$ cat config.mk
export PLATFORM = asap7
export DESIGN_NAME = hazard_ctrl
export DESIGN_NICKNAME = d
export VERILOG_FILES = /design/src/rtl/hazard_ctrl.sv
export SDC_FILE = /design/constraint.sdc
export NUM_CORES = 1
export LEC_CHECK = 0
export BUFFER_PORTS_ARGS = -buffer_cell BUFx2_ASAP7_75t_R
export CORE_MARGIN = 1.2
export CORE_UTILIZATION = 53
export CORNER = BC
export DETAILED_ROUTE_END_ITERATION = 16
export PLACE_DENSITY = 0.81
export SYNTH_ARGS = -nofsm -noshare
export SYNTH_HDL_FRONTEND = slang
export SYNTH_SLANG_ARGS = --single-unit
$ cat constraint.sdc
# times in ps, capacitances in fF
create_clock -name clk -period 360 [get_ports clk]
set_input_delay 18 -clock clk [delete_from_list [all_inputs] [get_ports clk]]
set_output_delay 18 -clock clk [all_outputs]
set_load 1 [all_outputs]
$ cat src/rtl/hazard_ctrl.sv
// Pipeline hazard controller: load-use stalls, branch/jump flushes and memory-wait
// freezing with a timeout into an absorbing error state.
module hazard_ctrl #(
  parameter int unsigned TIMEOUT = 255
) (
  input  logic        clk,
  input  logic        rst,
  input  logic        id_valid,
  input  logic [4:0]  id_rs,
  input  logic [4:0]  id_rt,
  input  logic        id_uses_rt,
  input  logic [1:0]  id_jump,
  input  logic        ex_memread,
  input  logic [4:0]  ex_rd,
  input  logic        ex_branch_taken,
  input  logic        mem_req,
  input  logic        mem_ready,
  output logic        pc_we,
  output logic        ifid_we,
  output logic        idex_we,
  output logic        exmem_we,
  output logic        ifid_flush,
  output logic        idex_bubble,
  output logic [1:0]  state,
  output logic        mem_timeout,
  output logic [15:0] stall_cycles
);

  typedef enum logic [1:0] {
    RUN      = 2'b00,
    MEM_WAIT = 2'b01,
    LU_STALL = 2'b10,
    ERROR    = 2'b11
  } state_t;

  localparam logic [7:0] TIMEOUT_CNT = 8'(TIMEOUT);

  state_t     cur_state;
  state_t     nxt_state;
  logic [7:0] wait_cnt;
  logic [7:0] wait_inc;
  logic       mem_stall;
  logic       load_use;

  assign state     = cur_state;
  assign mem_stall = mem_req & ~mem_ready;
  assign load_use  = id_valid & ex_memread & (ex_rd != 5'd0) &
                     ((ex_rd == id_rs) | (id_uses_rt & (ex_rd == id_rt)));
  assign wait_inc  = wait_cnt + 8'd1;

  always_ff @(posedge clk or posedge rst) begin
    if (rst) begin
      cur_state <= RUN;
    end else begin
      cur_state <= nxt_state;
    end
  end

  always_comb begin
    nxt_state = cur_state;
    case (cur_state)
      RUN: begin
        if (mem_stall)                        nxt_state = MEM_WAIT;
        else if (load_use && !ex_branch_taken) nxt_state = LU_STALL;
        else                                   nxt_state = RUN;
      end
      LU_STALL: nxt_state = mem_stall ? MEM_WAIT : RUN;
      MEM_WAIT: begin
        if (!mem_stall)                   nxt_state = RUN;
        else if (wait_inc == TIMEOUT_CNT) nxt_state = ERROR;
        else                              nxt_state = MEM_WAIT;
      end
      default: nxt_state = ERROR;
    endcase
  end

  // Reset and ERROR force a drained pipeline; otherwise first matching priority wins.
  // The load-use hazard was already serviced by the stall cycle, so LU_STALL ignores it.
  always_comb begin
    pc_we       = 1'b1;
    ifid_we     = 1'b1;
    idex_we     = 1'b1;
    exmem_we    = 1'b1;
    ifid_flush  = 1'b0;
    idex_bubble = 1'b0;
    if (rst || cur_state == ERROR) begin
      pc_we       = 1'b0;
      ifid_we     = 1'b0;
      idex_we     = 1'b0;
      exmem_we    = 1'b0;
      ifid_flush  = 1'b1;
      idex_bubble = 1'b1;
    end else if (mem_stall) begin
      pc_we    = 1'b0;
      ifid_we  = 1'b0;
      idex_we  = 1'b0;
      exmem_we = 1'b0;
    end else if (ex_branch_taken) begin
      ifid_flush  = 1'b1;
      idex_bubble = 1'b1;
    end else if (load_use && cur_state != LU_STALL) begin
      pc_we       = 1'b0;
      ifid_we     = 1'b0;
      idex_bubble = 1'b1;
    end else if (id_jump != 2'b00) begin
      ifid_flush = 1'b1;
    end
  end

  // Wait counter is held at zero outside MEM_WAIT so every entry starts fresh.
  always_ff @(posedge clk or posedge rst) begin
    if (rst) begin
      wait_cnt <= 8'd0;
    end else if (cur_state != MEM_WAIT) begin
      wait_cnt <= 8'd0;
    end else if (mem_stall) begin
      wait_cnt <= wait_inc;
    end
  end

  always_ff @(posedge clk or posedge rst) begin
    if (rst) begin
      mem_timeout <= 1'b0;
    end else if (nxt_state == ERROR) begin
      mem_timeout <= 1'b1;
    end
  end

  always_ff @(posedge clk or posedge rst) begin
    if (rst) begin
      stall_cycles <= 16'd0;
    end else if (!pc_we && cur_state != ERROR && stall_cycles != 16'hFFFF) begin
      stall_cycles <= stall_cycles + 16'd1;
    end
  end

endmodule

Yosys cells after proc, flatten, opt, wreduce, memory -nomap -nowiden
Index checks and enable logic that the tools add are counted.
Word-level totals
  bits in registers: 27
  bits in latches: 0
  RAM bits: 0
  bits in read-only memories: 0
  input bits: 25
  output and inout port bits: 25
  word-level logic and storage cells: 58
  memories kept: 0
Operators by class
  add/subtract/negate cells: 2
  multipliers: 0
  div/mod/pow operators: 0
  $lt $le $gt $ge: 0
  equal/unequal tests: 11
  shift operators: 0
  mux-type cells: 23
  bitwise logic cells: 7
  reductions and logical operators: 11
Operators with widths (count)
  $add 16x1->16 const B: 1
  $mux 1: 16
  $mux 8: 2
  $ne 16x16->1 const B: 1
  $eq 5x5->1: 2
  $add 8x1->8 const B: 1
  $eq 8x8->1 const B: 1
  $mux 2: 4
  $eq 2x2->1 const B: 3
  $pmux 2 s3: 1
  $and 1x1->1: 5
  $reduce_bool 5->1: 1
  $logic_and 1x1->1: 4
  $ne 2x2->1 const B: 2
  $reduce_bool 2->1: 2
  $eq 2x1->1 const B: 1
  $logic_not 1->1: 2
  $logic_not 2->1: 1
  $ne 2x1->1 const B: 1
  $logic_or 1x1->1: 1
  $not 1->1: 1
  $or 1x1->1: 1

Logic depth before layout (Yosys ltp)
Gate-level depths: netlist of the first run.
  depth after elaboration: 12
  depth in mapped cells: 8
  mapped depth without buffers: 7

Worst setup path before layout of the first run
No wires, ideal clock.
  path kind: register -> register
  from: register stall_cycles[1]
  to: register stall_cycles[2]
  library setup time: 15.3 ps
  arrival time: 271.0 ps
  required time: 344.7 ps
  path slack: 73.8 ps
  stages on the path, launching flop included: 9
  path buffers: 1
  period minus slack after synthesis: 286.2 ps
  cell sequence: DFFASRHQNx1 -> OR5x1 -> OR5x2 -> OR4x2 -> OA211x2 -> AOI22x1 -> BUFx6f -> OR3x2 -> XNOR2x1
On the way
  longest elaborated chain between the ends: 2
  elaborated cells on any way between the ends: 3
  those cells by class: add/sub (1); eq/ne (1); reduce/logical (1)
RTL lines
  start, declared: RTL line 26  | output logic [15:0] stall_cycles
  start signal, assigned: RTL line 133  | stall_cycles <= stall_cycles + 16'd1;
  parallel branches: the longest is 2 deep, another holds $add 16x1->16
Parallel ways; which one is timed is not known.
A chain may end at the register's enable or synchronous reset.

Final worst setup path of the first run
  from: register stall_cycles[1]
  to: register stall_cycles[10]
Same word-level chain as after synthesis.

==> results of run 1 <==
## path summary, 6_finish.rpt
path                                               from                      endpoint  slack [ps]
setup / recovery            stall_cycles[1]$_DFFE_PP0P_  stall_cycles[10]$_DFFE_PP0P_          35
hold / removal                                      rst       mem_timeout$_DFFE_PP0P_           2
setup reg to reg            stall_cycles[1]$_DFFE_PP0P_  stall_cycles[10]$_DFFE_PP0P_          35
hold reg to reg            stall_cycles[15]$_DFFE_PP0P_  stall_cycles[15]$_DFFE_PP0P_          44
max in group asynchronous                           rst  stall_cycles[14]$_DFFE_PP0P_         338
min in group clk                              mem_ready            state[0]$_DFF_PP0_          10
## flip-flops by register name, indices dropped and copies added (netlist names)
signal	flops
wait_cnt	8
stall_cycles	16
state	2
mem_timeout	1
## logic make-up (layout without fill, tap and decap cells)
group                  Yosys count  after routing  share of synthesized area
AND/OR/NAND/NOR                 62             62                      0.261
other                            1             27                    0.00185
flip-flops                      27             27                      0.433
XOR/XNOR                        19             19                      0.131
AO/OA/AOI/OAI                   22             22                      0.110
buffers and inverters           31             84                     0.0641
## metrics by stage
step	area [um2]	power (W)
finish	30.2	0.000310
floorplan	24.8	0.000212
detailed placement	29.6	0.000247
global route	30.2	0.000323
CTS	30.2	0.000312
global placement	29.6	0.000247
## metal layers
metal	part of all wire	wire (um)
M2	0.37	170
M3	0.46	210
M4	0.11	49
M5	0.059	27
M6	0	0
M7	0	0
## power by group
group | internal, W | total, W | switching [W]
logic | 0.0000646 | 0.000112 | 0.0000478
clock network | 0.0000304 | 0.0000648 | 0.0000344
registers | 0.000110 | 0.000133 | 0.0000231
total | 0.000205 | 0.000310 | 0.000105
## final cells by class
cell class | count | area [um2] | area share
multi-input combinational | 103 | 11.9 | 0.393
clock buffer | 4 | 0.452 | 0.0150
tie | 27 | 1.18 | 0.0391
tap | 48 | 1.40 | 0.0464
inverter | 28 | 1.22 | 0.0406
sequential | 27 | 10.2 | 0.339
timing repair buffer | 52 | 3.81 | 0.126
## worst max-delay path, cell delays in order, from the launching register on
cell                     delay [ps]
DFFASRHQNx1_ASAP7_75t_R          60
OR5x1_ASAP7_75t_R                45
OR5x2_ASAP7_75t_R                48
OR4x2_ASAP7_75t_R                37
OA211x2_ASAP7_75t_R              25
AOI22x1_ASAP7_75t_R              42
OR5x1_ASAP7_75t_R                32
XNOR2x2_ASAP7_75t_R              21
## cell usage in the layout (no fill, tap or decap), drive strengths merged
cell / n
BUF: 56
AO32: 1
AND2: 10
OR3: 10
AND5: 1
OAI21: 7
DFFASRHQN: 27
AND3: 9
OA22: 3
XOR2: 1
TIEHI: 27
OA21: 2
AO21: 5
NOR2: 2
OA211: 1
AOI22: 2
OR2: 5
OA222: 1
INV: 28
OR5: 6
NOR3: 1
AND4: 2
XNOR2: 18
NAND2: 9
OR4: 7
==> flow_summary.html, run 1 <==
<table>
<tr><th>Metric</th><th>Value</th></tr>
<tr><th colspan="2">Run status</th></tr>
<tr><td>Result of the run</td><td>complete, no violations</td></tr>
<tr><th colspan="2">Detailed routing</th></tr>
<tr><td>Via Count</td><td>around 1800</td></tr>
<tr><td>Number of nets with antenna violations after routing</td><td>0</td></tr>
<tr><td>First drt pass iteration count</td><td>3</td></tr>
<tr><td>Detailed-route vias per instance</td><td>6.08</td></tr>
<tr><td>Post-detailed-routing wire length</td><td>approximately 460 um</td></tr>
<tr><td>Starting DRT DRC Count</td><td>between 50 and 60</td></tr>
<tr><td>Wire length per cell</td><td>about 1.6 um</td></tr>
<tr><td>Number of remaining DRC errors</td><td>0</td></tr>
<tr><th colspan="2">Power</th></tr>
<tr><td>Worst ir drop on vdd</td><td>2.17 mV</td></tr>
<tr><td>Cell Pwr Density</td><td>around 10000 nW/um2</td></tr>
<tr><td>Leakage power figure</td><td>16.4 nW</td></tr>
<tr><th colspan="2">Timing</th></tr>
<tr><td>Number of hold violations in the final report</td><td>0</td></tr>
<tr><td>Maximum operating frequency</td><td>3070 MHz</td></tr>
<tr><td>Aggregate negative setup slack</td><td>0 ps</td></tr>
<tr><td>Pins Over Slew Limit</td><td>0</td></tr>
<tr><td>Setup skew after layout</td><td>4.17 ps</td></tr>
<tr><td>Fraction of the cycle the final worst path needs</td><td>0.903</td></tr>
<tr><td>Slew @ Worst Pin</td><td>88.3 ps</td></tr>
<tr><td>Worst Hold Slack</td><td>around 2.4 ps</td></tr>
<tr><td>Max-slew headroom at the worst pin</td><td>0.724</td></tr>
<tr><td>Setup-failing EPs final</td><td>0</td></tr>
<tr><td>Minimum setup slack in the final design</td><td>about 35 ps</td></tr>
<tr><td>RSZ-0062 raised after global routing</td><td>no</td></tr>
<tr><td>Shortest period the worst path allows</td><td>approximately 330 ps</td></tr>
<tr><th colspan="2">Clock network</th></tr>
<tr><td>Hold buffer count at CTS</td><td>2</td></tr>
<tr><td>Number of CTS-inserted buffers</td><td>3</td></tr>
<tr><td>Clock-pin slew of the registers on the worst-case setup and hold paths</td><td>34 ps</td></tr>
<tr><td>Clk Latency, worst-skew pair</td><td>38 ps</td></tr>
<tr><td>Total number of H-tree levels</td><td>1</td></tr>
<tr><td>Library cell used as clock root buffer</td><td>BUFx2_ASAP7_75t_R</td></tr>
<tr><td>Maximum root-to-sink buffer count</td><td>2</td></tr>
<tr><td>Resized cells post-CTS</td><td>0</td></tr>
<tr><td>TritonCTS clock tree</td><td>built</td></tr>
<tr><td>Setup Buffers After CTS</td><td>0</td></tr>
<tr><td>Clk sink count</td><td>27</td></tr>
<tr><th colspan="2">Floorplan</th></tr>
<tr><td>Initial Utilization</td><td>0.554</td></tr>
<tr><td>Area of the core region</td><td>around 43 um2</td></tr>
<tr><td>Number of rows created at floorplan</td><td>24</td></tr>
<tr><td>Count of boundary I/O pins</td><td>50</td></tr>
<tr><td>Die area</td><td>82.5 um2</td></tr>
<tr><td>Die extent in x</td><td>9.08 um</td></tr>
<tr><td>Height of the die</td><td>between 9 and 10 um</td></tr>
<tr><th colspan="2">Synth</th></tr>
<tr><td>Top area cells in the synthesized netlist</td><td>DFFASRHQNx1_ASAP7_75t_R 43%, XNOR2x2_ASAP7_75t_R 9.5%, INVx1_ASAP7_75t_R 5.2%, AND2x2_ASAP7_75t_R 3.7%, OAI21x1_ASAP7_75t_R 3.5%</td></tr>
<tr><td>Dominant synthesized flop cell</td><td>DFFASRHQNx1_ASAP7_75t_R</td></tr>
<tr><td>Warning count from the yosys run</td><td>1</td></tr>
<tr><td>Most instantiated library cell after synthesis</td><td>INVx1_ASAP7_75t_R</td></tr>
<tr><td>Syn Inst Count</td><td>162</td></tr>
<tr><td>Share of synthesized flip-flops with an asynchronous set or reset</td><td>1.00</td></tr>
<tr><td>Leading cell types by count after synthesis</td><td>28 x INVx1_ASAP7_75t_R, 27 x DFFASRHQNx1_ASAP7_75t_R, 14 x XNOR2x2_ASAP7_75t_R, 10 x AND2x2_ASAP7_75t_R</td></tr>
<tr><td>Cell area after synthesis</td><td>between 20 and 25 um2</td></tr>
<tr><td>Sequential cell area fraction in the yosys report</td><td>0.433</td></tr>
<tr><td>Biggest area consumer among synthesized cells</td><td>DFFASRHQNx1_ASAP7_75t_R</td></tr>
<tr><td>Yosys top cell area share</td><td>0.433</td></tr>
<tr><td>Register bit count reported by yosys</td><td>27</td></tr>
<tr><td>Synth Area per Inst</td><td>0.146 um2</td></tr>
<tr><td>Number of library cell types mapped by synthesis</td><td>32</td></tr>
<tr><th colspan="2">Global route</th></tr>
<tr><td>GR Layer Usage M3</td><td>0.137</td></tr>
<tr><td>Remaining global-route overflow</td><td>0</td></tr>
<tr><td>Via count of the first global-routing pass</td><td>about 1700</td></tr>
<tr><td>Largest net degree at the start of global routing</td><td>29</td></tr>
<tr><td>GRT busiest layer</td><td>M2</td></tr>
<tr><td>M2 Use GR</td><td>0.151</td></tr>
<tr><td>Overall fraction of global-route tracks in use</td><td>0.0697</td></tr>
<tr><td>M4 usage in global routing</td><td>0.0267</td></tr>
<tr><td>Wire length of the first global-routing pass</td><td>735 um</td></tr>
<tr><th colspan="2">Final layout</th></tr>
<tr><td>Number of filler instances in the final layout</td><td>between 200 and 250</td></tr>
<tr><td>Finished Layout Cells</td><td>289</td></tr>
<tr><td>Area grow syn2layout</td><td>27.5%</td></tr>
<tr><td>Final core utilization</td><td>0.707</td></tr>
<tr><td>Proportion of layout cells with a drive suffix above 1</td><td>0.432</td></tr>
<tr><td>Diodes inserted</td><td>0</td></tr>
<tr><td>Final net count</td><td>approximately 270</td></tr>
<tr><th colspan="2">Job</th></tr>
<tr><td>Max-cap violations</td><td>0</td></tr>
<tr><th colspan="2">Worst setup path</th></tr>
<tr><td>Class of the most critical setup path</td><td>flip-flop to flip-flop</td></tr>
<tr><td>CP endpoint kind</td><td>flip-flop</td></tr>
<tr><td>R2R cell count</td><td>7</td></tr>
<tr><td>Setup crit start kind</td><td>flip-flop</td></tr>
<tr><td>WP data arrival</td><td>352 ps</td></tr>
<tr><td>Highest fanout seen on the critical path</td><td>15</td></tr>
<tr><td>Required time of the worst setup path</td><td>slightly below 400 ps</td></tr>
<tr><th colspan="2">Placement</th></tr>
<tr><td>Port-buffer cells</td><td>just under 50</td></tr>
<tr><td>Estimated wirelength of the detail-placed design</td><td>363 um</td></tr>
<tr><td>Pre-CTS WS</td><td>between 40 and 50 ps</td></tr>
<tr><td>Placed insts</td><td>283</td></tr>
<tr><td>Weighted congestion reported at the end of routability-driven placement</td><td>0.541</td></tr>
<tr><th colspan="2">Worst hold path</th></tr>
<tr><td>Classification of the worst-slack hold path</td><td>input pin to asynchronous set/reset pin</td></tr>
</table>
No activity file was read; power rests on OpenSTA's default activity.
==> inputs of run 2 (changes only) <==
- ABC_AREA: unset -> 1
- CORE_UTILIZATION: 53 -> 55
- PLACE_DENSITY: 0.81 -> 0.8
==> run 2 against run 1 <==
Against the previous run:
- via count rose by 22%
- critical path depth up 2
- sequential cell count did not move
- sequential power down 14%
- clock power is 0.6% higher
- global-route usage decreased by 0.28 points
- maximum frequency is 16% higher
- largest power group is now combinational logic
==> flow_summary.html, run 2 <==
<table>
<tr><th>Metric</th><th>Value</th></tr>
<tr><th colspan="2">Final layout</th></tr>
<tr><td>Number of filler instances in the final layout</td><td>336</td></tr>
<tr><td>Max FFs per register</td><td>16</td></tr>
<tr><td>Largest Register</td><td>stall_cycles</td></tr>
<tr><td>Diodes inserted</td><td>0</td></tr>
<tr><td>Area occupied by multi-input gates</td><td>~21 um2</td></tr>
<tr><td>Leading cell type in the layout, fill and taps excluded</td><td>BUFx2_ASAP7_75t_R</td></tr>
<tr><td>Finished Layout Cells</td><td>366</td></tr>
<tr><td>Top library cells by usage in the layout, fill and taps aside</td><td>55 x BUFx2_ASAP7_75t_R, 33 x INVx1_ASAP7_75t_R, 27 x DFFASRHQNx1_ASAP7_75t_R, 27 x TIEHIx1_ASAP7_75t_R, 25 x NAND2x1_ASAP7_75t_R</td></tr>
<tr><td>Sequential cell area</td><td>10.2 um2</td></tr>
<tr><td>Proportion of layout cells with a drive suffix above 1</td><td>0.400</td></tr>
<tr><td>Area grow syn2layout</td><td>19.1%</td></tr>
<tr><td>Final net count</td><td>336</td></tr>
<tr><td>Final core utilization</td><td>0.686</td></tr>
<tr><th colspan="2">Worst hold path</th></tr>
<tr><td>Hold Path Cell Cnt</td><td>4</td></tr>
<tr><td>Hold endpoint</td><td>wait_cnt[0]$_DFFE_PP0P_</td></tr>
<tr><td>Classification of the worst-slack hold path</td><td>input pin to flip-flop</td></tr>
<tr><td>Startpoint of the lowest-slack hold path</td><td>mem_ready</td></tr>
<tr><th colspan="2">Global route</th></tr>
<tr><td>Remaining global-route overflow</td><td>0</td></tr>
<tr><td>Wire length of the first global-routing pass</td><td>903 um</td></tr>
<tr><td>Largest net degree at the start of global routing</td><td>28</td></tr>
<tr><td>Via count of the first global-routing pass</td><td>roughly 2100</td></tr>
<tr><td>Overall fraction of global-route tracks in use</td><td>0.0669</td></tr>
<tr><th colspan="2">Synth</th></tr>
<tr><td>Sequential cell area fraction in the yosys report</td><td>0.302</td></tr>
<tr><td>Most instantiated library cell after synthesis</td><td>INVx1_ASAP7_75t_R</td></tr>
<tr><td>Yosys top cell area share</td><td>0.302</td></tr>
<tr><td>Warning count from the yosys run</td><td>1</td></tr>
<tr><td>Register bit count reported by yosys</td><td>27</td></tr>
<tr><td>Leading cell types by count after synthesis</td><td>33 x INVx1_ASAP7_75t_R, 27 x DFFASRHQNx1_ASAP7_75t_R, 25 x NAND2x1_ASAP7_75t_R, 24 x XOR2x2_ASAP7_75t_R, 19 x NOR2x1_ASAP7_75t_R</td></tr>
<tr><td>Biggest area consumer among synthesized cells</td><td>DFFASRHQNx1_ASAP7_75t_R</td></tr>
<tr><td>Syn Inst Count</td><td>232</td></tr>
<tr><td>Share of synthesized flip-flops with an asynchronous set or reset</td><td>1.00</td></tr>
<tr><td>Number of library cell types mapped by synthesis</td><td>31</td></tr>
<tr><td>Cell area after synthesis</td><td>33.9 um2</td></tr>
<tr><td>Top area cells in the synthesized netlist</td><td>DFFASRHQNx1_ASAP7_75t_R 30%, XOR2x2_ASAP7_75t_R 11%, NAND3x2_ASAP7_75t_R 10%, NAND2x1_ASAP7_75t_R 6.5%, OAI21x1_ASAP7_75t_R 6.2%</td></tr>
<tr><td>Dominant synthesized flop cell</td><td>DFFASRHQNx1_ASAP7_75t_R</td></tr>
<tr><td>Synth Area per Inst</td><td>0.146 um2</td></tr>
<tr><th colspan="2">Power</th></tr>
<tr><td>Worst ir drop on vdd</td><td>about 2.5 mV</td></tr>
<tr><td>Cell Pwr Density</td><td>between 8000 and 9000 nW/um2</td></tr>
<tr><td>Leakage power figure</td><td>21.9 nW</td></tr>
<tr><th colspan="2">Timing</th></tr>
<tr><td>Minimum setup slack in the final design</td><td>79.3 ps</td></tr>
<tr><td>Setup skew after layout</td><td>3.83 ps</td></tr>
<tr><td>RSZ-0062 raised after global routing</td><td>no</td></tr>
<tr><td>Pins Over Slew Limit</td><td>0</td></tr>
<tr><td>Number of hold violations in the final report</td><td>0</td></tr>
<tr><td>Maximum operating frequency</td><td>between 3000 and 4000 MHz</td></tr>
<tr><td>Aggregate negative setup slack</td><td>0 ps</td></tr>
<tr><td>Fraction of the cycle the final worst path needs</td><td>0.780</td></tr>
<tr><td>Slew @ Worst Pin</td><td>167 ps</td></tr>
<tr><td>Max-slew headroom at the worst pin</td><td>0.479</td></tr>
<tr><td>Shortest period the worst path allows</td><td>281 ps</td></tr>
<tr><td>Worst Hold Slack</td><td>a little over 8 ps</td></tr>
<tr><td>Setup-failing EPs final</td><td>0</td></tr>
<tr><th colspan="2">Worst setup path</th></tr>
<tr><td>Largest stage delay on the critical path</td><td>between 60 and 70 ps</td></tr>
<tr><td>Reg-to-Reg End</td><td>stall_cycles[9]$_DFFE_PP0P_</td></tr>
<tr><td>Critical Path Slowest Stage Cell</td><td>DFFASRHQNx1_ASAP7_75t_R</td></tr>
<tr><td>CP endpoint kind</td><td>flip-flop</td></tr>
<tr><td>Worst setup slack for register-to-register paths</td><td>79 ps</td></tr>
<tr><td>Reg-to-reg startpoint</td><td>stall_cycles[0]$_DFFE_PP0P_</td></tr>
<tr><td>Largest delay share family, worst path</td><td>simple AND/OR/NAND/NOR gates</td></tr>
<tr><td>Setup crit start kind</td><td>flip-flop</td></tr>
<tr><td>Crit path cell chain</td><td>NOR2x2 &gt; NAND3x2 &gt; NOR3x2 &gt; NAND3x2 &gt; NOR2x2 &gt; AOI21x1 &gt; BUFx6f &gt; NAND3x1 &gt; NAND2x1</td></tr>
<tr><td>Highest fanout seen on the critical path</td><td>9</td></tr>
<tr><td>R2R cell count</td><td>9</td></tr>
<tr><td>Required time of the worst setup path</td><td>385 ps</td></tr>
<tr><td>Buffers and inverters on the worst path</td><td>1</td></tr>
<tr><td>WP data arrival</td><td>306 ps</td></tr>
<tr><td>Class of the most critical setup path</td><td>flip-flop to flip-flop</td></tr>
<tr><th colspan="2">Placement</th></tr>
<tr><td>Weighted congestion reported at the end of routability-driven placement</td><td>about 0.53</td></tr>
<tr><td>Placed insts</td><td>359</td></tr>
<tr><td>Pre-CTS WS</td><td>83.3 ps</td></tr>
<tr><td>Estimated wirelength of the detail-placed design</td><td>443 um</td></tr>
<tr><td>Port-buffer cells</td><td>between 40 and 50</td></tr>
<tr><th colspan="2">Run status</th></tr>
<tr><td>Result of the run</td><td>complete, no violations</td></tr>
<tr><th colspan="2">Floorplan</th></tr>
<tr><td>Die extent in x</td><td>10.2 um</td></tr>
<tr><td>Initial Utilization</td><td>0.576</td></tr>
<tr><td>Area of the core region</td><td>58.8 um2</td></tr>
<tr><td>Count of boundary I/O pins</td><td>50</td></tr>
<tr><td>Height of the die</td><td>10.2 um</td></tr>
<tr><td>Number of rows created at floorplan</td><td>28</td></tr>
<tr><td>Die area</td><td>around 110 um2</td></tr>
<tr><th colspan="2">Clock network</th></tr>
<tr><td>Library cell used as clock root buffer</td><td>BUFx2_ASAP7_75t_R</td></tr>
<tr><td>Total number of H-tree levels</td><td>1</td></tr>
<tr><td>Clk Latency, worst-skew pair</td><td>38 ps</td></tr>
<tr><td>Setup Buffers After CTS</td><td>0</td></tr>
<tr><td>Clock-pin slew of the registers on the worst-case setup and hold paths</td><td>34 ps</td></tr>
<tr><td>Maximum root-to-sink buffer count</td><td>2</td></tr>
<tr><td>Clk sink count</td><td>27</td></tr>
<tr><td>Number of CTS-inserted buffers</td><td>3</td></tr>
<tr><td>TritonCTS clock tree</td><td>built</td></tr>
<tr><th colspan="2">Detailed routing</th></tr>
<tr><td>Number of remaining DRC errors</td><td>0</td></tr>
<tr><td>Starting DRT DRC Count</td><td>28</td></tr>
<tr><td>First drt pass iteration count</td><td>2</td></tr>
<tr><td>Detailed-route vias per instance</td><td>5.86</td></tr>
<tr><td>Number of nets with antenna violations after routing</td><td>0</td></tr>
<tr><td>Post-detailed-routing wire length</td><td>roughly 530 um</td></tr>
<tr><td>Wire length per cell</td><td>1.46 um</td></tr>
<tr><td>Via Count</td><td>2146</td></tr>
<tr><th colspan="2">Job</th></tr>
<tr><td>Max-cap violations</td><td>0</td></tr>
</table>
==> run 2: changes by cell type after synthesis, moves of 11 or more <==
| cell | previous run | this run |
|---|---|---|
| XOR2x2_ASAP7_75t_R | 1 | 24 |
| NOR2x1_ASAP7_75t_R | 2 | 19 |
| NAND2x1_ASAP7_75t_R | 9 | 25 |
| XNOR2x2_ASAP7_75t_R | 14 | 1 |
| NAND3x2_ASAP7_75t_R | 0 | 12 |
| NAND2x2_ASAP7_75t_R | 0 | 11 |
| OAI21x1_ASAP7_75t_R | 7 | 18 |
==> run 2: what timing repair did <==
| item | CTS | global route |
|---|---|---|
| hold buffers | 3 | 0 |
| gates resized for setup | 0 | 0 |
| hold endpoints to repair | 2 | 0 |
==> run 2: worst reg2reg max path: stages, from the launching register on <==
cell and delay (ps):
DFFASRHQNx1_ASAP7_75t_R 65, NOR2x2_ASAP7_75t_R 21, NAND3x2_ASAP7_75t_R 17, NOR3x2_ASAP7_75t_R 22
NAND3x2_ASAP7_75t_R 20, NOR2x2_ASAP7_75t_R 11, AOI21x1_ASAP7_75t_R 54, BUFx6f_ASAP7_75t_R 36
NAND3x1_ASAP7_75t_R 14, NAND2x1_ASAP7_75t_R 11
==> run 2: metrics by stage <==
stage          total power (W)  instance area (um2)
6_report              0.000353                 40.3
3_3_place_gp          0.000289                 39.7
4_1_cts               0.000355                 40.3
2_1_floorplan         0.000264                 35.0
3_5_place_dp          0.000291                 39.7
5_1_grt               0.000366                 40.3
==> run 2: cell type report <==
type,instances,area share
clock buffer,4,0.0112
tap,56,0.0405
tie,27,0.0293
multi-input combinational,158,0.517
timing repair buffer,55,0.102
inverter,39,0.0459
sequential,27,0.254
==> run 2: worst max-delay path by stage <==
| stage | start | end | cells past startpoint |
|---|---|---|---|
| floorplan | stall_cycles[1]$_DFFE_PP0P_ | stall_cycles[8]$_DFFE_PP0P_ | 9 |
| global placement | stall_cycles[0]$_DFFE_PP0P_ | stall_cycles[4]$_DFFE_PP0P_ | 9 |
| detailed placement | stall_cycles[0]$_DFFE_PP0P_ | stall_cycles[13]$_DFFE_PP0P_ | 9 |
| CTS | stall_cycles[0]$_DFFE_PP0P_ | stall_cycles[9]$_DFFE_PP0P_ | 9 |
| global route | stall_cycles[0]$_DFFE_PP0P_ | stall_cycles[13]$_DFFE_PP0P_ | 9 |
| finish | stall_cycles[0]$_DFFE_PP0P_ | stall_cycles[9]$_DFFE_PP0P_ | 9 |
==> run 2: cells by family (layout without fill, tap and decap cells) <==
kind of cell | count (synthesis) | in the layout | synth area share
simple gates | 99 | 99 | 0.384
buf+inv | 46 | 98 | 0.0805
compound gates | 34 | 34 | 0.113
flops | 27 | 27 | 0.302
xor+xnor | 25 | 25 | 0.118
other cells | 1 | 27 | 0.00129
==> run 2: power breakdown <==
| part | total, W | switching [W] | internal [W] |
|---|---|---|---|
| clock | 0.0000652 | 0.0000347 | 0.0000305 |
| combinational | 0.000174 | 0.0000888 | 0.0000847 |
| sequential | 0.000114 | 0.0000218 | 0.0000921 |
==> run 2: metal layers <==
layer | global-route usage | wire length [um]
M7 | 0 | 0
M6 | 0 | 0
M5 | 0.0190 | 20
M4 | 0.0283 | 50
M3 | 0.130 | 249
M2 | 0.149 | 214
==> inputs of run 3 (changes only) <==
- ABC_AREA: 1 -> 0
- CORE_UTILIZATION: 55 -> 53
- PLACE_DENSITY: 0.8 -> 0.81
- clock period: 360 -> 290 ps (I/O delays scaled with it)
==> run 3 against run 2 <==
Against the previous run:
- die area shrank 21%
- via count down 19%
- design area down 23%
- critical path depth fell by 1
- clock skew increased by 0.69 ps
- sequential cell count is the same
- maximum frequency is 0.79% higher
- combinational power is essentially flat
- routed wire length is 14% lower
- setup slack lost 68 ps
- hold slack worse by 1.6 ps
- critical path type unchanged
==> flow_summary.html, run 3 (synthesized netlist as in run 1, its figures left out) <==
<table>
<tr><th>Metric</th><th>Value</th></tr>
<tr><th colspan="2">Floorplan</th></tr>
<tr><td>Die extent in x</td><td>9.08 um</td></tr>
<tr><td>Height of the die</td><td>9.08 um</td></tr>
<tr><td>Count of boundary I/O pins</td><td>50</td></tr>
<tr><td>Initial Utilization</td><td>0.554</td></tr>
<tr><td>Die area</td><td>82.5 um2</td></tr>
<tr><td>Number of rows created at floorplan</td><td>24</td></tr>
<tr><td>Area of the core region</td><td>42.7 um2</td></tr>
<tr><th colspan="2">Detailed routing</th></tr>
<tr><td>Detailed-route vias per instance</td><td>5.81</td></tr>
<tr><td>Number of remaining DRC errors</td><td>0</td></tr>
<tr><td>First drt pass iteration count</td><td>2</td></tr>
<tr><td>Post-detailed-routing wire length</td><td>458 um</td></tr>
<tr><td>Number of nets with antenna violations after routing</td><td>0</td></tr>
<tr><td>Via Count</td><td>about 1700</td></tr>
<tr><td>Wire length per cell</td><td>1.52 um</td></tr>
<tr><td>Starting DRT DRC Count</td><td>30</td></tr>
<tr><th colspan="2">Global route</th></tr>
<tr><td>Remaining global-route overflow</td><td>0</td></tr>
<tr><td>Largest net degree at the start of global routing</td><td>29</td></tr>
<tr><td>Wire length of the first global-routing pass</td><td>approximately 760 um</td></tr>
<tr><td>Via count of the first global-routing pass</td><td>1766</td></tr>
<tr><td>Overall fraction of global-route tracks in use</td><td>0.0720</td></tr>
<tr><th colspan="2">Clock network</th></tr>
<tr><td>Number of CTS-inserted buffers</td><td>3</td></tr>
<tr><td>Clk sink count</td><td>27</td></tr>
<tr><td>TritonCTS clock tree</td><td>built</td></tr>
<tr><td>Maximum root-to-sink buffer count</td><td>2</td></tr>
<tr><td>Resized cells post-CTS</td><td>0</td></tr>
<tr><td>Total number of H-tree levels</td><td>1</td></tr>
<tr><td>Clk Latency, worst-skew pair</td><td>39 ps</td></tr>
<tr><td>Clock-pin slew of the registers on the worst-case setup and hold paths</td><td>35 ps</td></tr>
<tr><td>Library cell used as clock root buffer</td><td>BUFx2_ASAP7_75t_R</td></tr>
<tr><th colspan="2">Placement</th></tr>
<tr><td>Estimated wirelength of the detail-placed design</td><td>375 um</td></tr>
<tr><td>Weighted congestion reported at the end of routability-driven placement</td><td>about 0.54</td></tr>
<tr><td>Port-buffer cells</td><td>49</td></tr>
<tr><th colspan="2">Final layout</th></tr>
<tr><td>Final net count</td><td>~280</td></tr>
<tr><td>Proportion of layout cells with a drive suffix above 1</td><td>0.458</td></tr>
<tr><td>Top library cells by usage in the layout, fill and taps aside</td><td>56 x BUFx2_ASAP7_75t_R, 28 x INVx1_ASAP7_75t_R, 27 x DFFASRHQNx1_ASAP7_75t_R, 27 x TIEHIx1_ASAP7_75t_R, 14 x XNOR2x2_ASAP7_75t_R</td></tr>
<tr><td>Largest Register</td><td>stall_cycles</td></tr>
<tr><td>Area grow syn2layout</td><td>31.4%</td></tr>
<tr><td>Number of filler instances in the final layout</td><td>236</td></tr>
<tr><td>Leading cell type in the layout, fill and taps excluded</td><td>BUFx2_ASAP7_75t_R</td></tr>
<tr><td>Diodes inserted</td><td>0</td></tr>
<tr><td>Max FFs per register</td><td>16</td></tr>
<tr><td>Area occupied by multi-input gates</td><td>11.9 um2</td></tr>
<tr><td>Sequential cell area</td><td>10.2 um2</td></tr>
<tr><th colspan="2">Timing</th></tr>
<tr><td>Maximum operating frequency</td><td>roughly 3600 MHz</td></tr>
<tr><td>Shortest period the worst path allows</td><td>approximately 280 ps</td></tr>
<tr><td>Max-slew headroom at the worst pin</td><td>0.805</td></tr>
<tr><td>Aggregate negative setup slack</td><td>0 ps</td></tr>
<tr><td>Number of hold violations in the final report</td><td>0</td></tr>
<tr><td>RSZ-0062 raised after global routing</td><td>no</td></tr>
<tr><td>Setup-failing EPs final</td><td>0</td></tr>
<tr><td>Fraction of the cycle the final worst path needs</td><td>0.960</td></tr>
<tr><td>Setup skew after layout</td><td>4.51 ps</td></tr>
<tr><td>Pins Over Slew Limit</td><td>0</td></tr>
<tr><td>Slew @ Worst Pin</td><td>slightly above 60 ps</td></tr>
<tr><th colspan="2">Worst setup path</th></tr>
<tr><td>Highest fanout seen on the critical path</td><td>13</td></tr>
<tr><td>Required time of the worst setup path</td><td>316 ps</td></tr>
<tr><td>Critical Path Slowest Stage Cell</td><td>DFFASRHQNx1_ASAP7_75t_R</td></tr>
<tr><td>Largest stage delay on the critical path</td><td>50 ps</td></tr>
<tr><td>WP data arrival</td><td>305 ps</td></tr>
<tr><td>Class of the most critical setup path</td><td>flip-flop to flip-flop</td></tr>
<tr><td>Crit path cell chain</td><td>OR4x2 &gt; OR5x2 &gt; OR4x2 &gt; OA211x2 &gt; AOI22x1 &gt; BUFx6f &gt; OR5x1 &gt; XNOR2x2</td></tr>
<tr><td>Cell type with the highest occurrence count on the critical path</td><td>OR4x2_ASAP7_75t_R</td></tr>
<tr><td>Setup crit start kind</td><td>flip-flop</td></tr>
<tr><td>CP endpoint kind</td><td>flip-flop</td></tr>
<tr><th colspan="2">Run status</th></tr>
<tr><td>Result of the run</td><td>complete, no violations</td></tr>
<tr><th colspan="2">Job</th></tr>
<tr><td>Max-cap violations</td><td>0</td></tr>
<tr><th colspan="2">Power</th></tr>
<tr><td>Cell Pwr Density</td><td>12600 nW/um2</td></tr>
<tr><td>Worst ir drop on vdd</td><td>between 3 and 4 mV</td></tr>
<tr><td>Leakage power figure</td><td>about 17 nW</td></tr>
<tr><td>Design Power</td><td>between 0.0003 and 0.0004 W</td></tr>
<tr><th colspan="2">Worst hold path</th></tr>
<tr><td>Classification of the worst-slack hold path</td><td>input pin to flip-flop</td></tr>
</table>
## run 3: cell count changes in the layout (fill, tap and decap cells not counted), moves of 6 or more
cell	change
OAI21x1_ASAP7_75t_R	-11
XNOR2x2_ASAP7_75t_R	+13
XOR2x2_ASAP7_75t_R	-23
NAND3x2_ASAP7_75t_R	-12
AND2x2_ASAP7_75t_R	+6
NAND2x2_ASAP7_75t_R	-11
NOR2x1_ASAP7_75t_R	-17
BUFx3_ASAP7_75t_R	+8
NAND3x1_ASAP7_75t_R	-7
NAND2x1_ASAP7_75t_R	-16
## run 3: per-layer routing
metal | routed length (um) | share of wire | GRT usage
M7 | 0 | 0 | 0
M6 | 0 | 0 | 0
M5 | 34 | 0.074 | 0.0247
M4 | 53 | 0.12 | 0.0267
M3 | 207 | 0.45 | 0.141
M2 | 163 | 0.36 | 0.159
## run 3: final cells by class
class,count,share of cell area
sequential,27,0.329
multi-input combinational,103,0.382
tap,48,0.0450
inverter,28,0.0394
clock inverter,1,0.00281
clock buffer,3,0.00703
timing repair buffer,64,0.157
tie,27,0.0380
## run 3: where the power goes
| part | internal (W) | switching (W) | total (W) | leakage, nW |
|---|---|---|---|---|
| Combinational | 0.000100 | 0.0000765 | 0.000177 | 14.1 |
| Sequential | 0.000136 | 0.0000165 | 0.000153 | 2.96 |
| Clock | 0.0000168 | 0.0000443 | 0.0000611 | 0.196 |
| Total | 0.000253 | 0.000137 | 0.000391 | 17.2 |
## run 3: path summary, 6_finish.rpt
check                                              from                           end  slack (ps)  cells past startpoint
min in group asynchronous                           rst            state[1]$_DFF_PP0_          10                      4
max                         stall_cycles[9]$_DFFE_PP0P_   stall_cycles[4]$_DFFE_PP0P_          12                      8
min reg2reg                stall_cycles[15]$_DFFE_PP0P_  stall_cycles[15]$_DFFE_PP0P_          43                      1
max in group asynchronous                           rst  stall_cycles[14]$_DFFE_PP0P_         259                      4
max reg2reg                 stall_cycles[9]$_DFFE_PP0P_   stall_cycles[4]$_DFFE_PP0P_          12                      8
min                                           mem_ready            state[0]$_DFF_PP0_           6                      4
## run 3: stage by stage
stage          cell area (um2)  hold slack [ps]  cells   util  worst slack, ps
2_1_floorplan             24.8             16.8    188      -             3.77
3_3_place_gp              30.3             29.9    291  0.709             6.38
3_5_place_dp              30.3             30.1    291  0.709             3.38
5_1_grt                   31.1             6.04    301  0.728             4.98
4_1_cts                   31.1             4.89    301  0.728             13.8
6_report                  31.1             6.46    301  0.728             11.5
## run 3: timing repair
action,CTS,global route
setup endpoints to repair,5,0
hold buffers,4,0
endpoints found under the hold margin,28,0
setup buffers,2,0
## run 3: worst max-delay path, delay by kind of cell, from the launching register on
family	cells	cell delay, ps
simple gates	4	137
compound gates	2	38
buf+inv	1	18
xor+xnor	1	21
flops	1	50
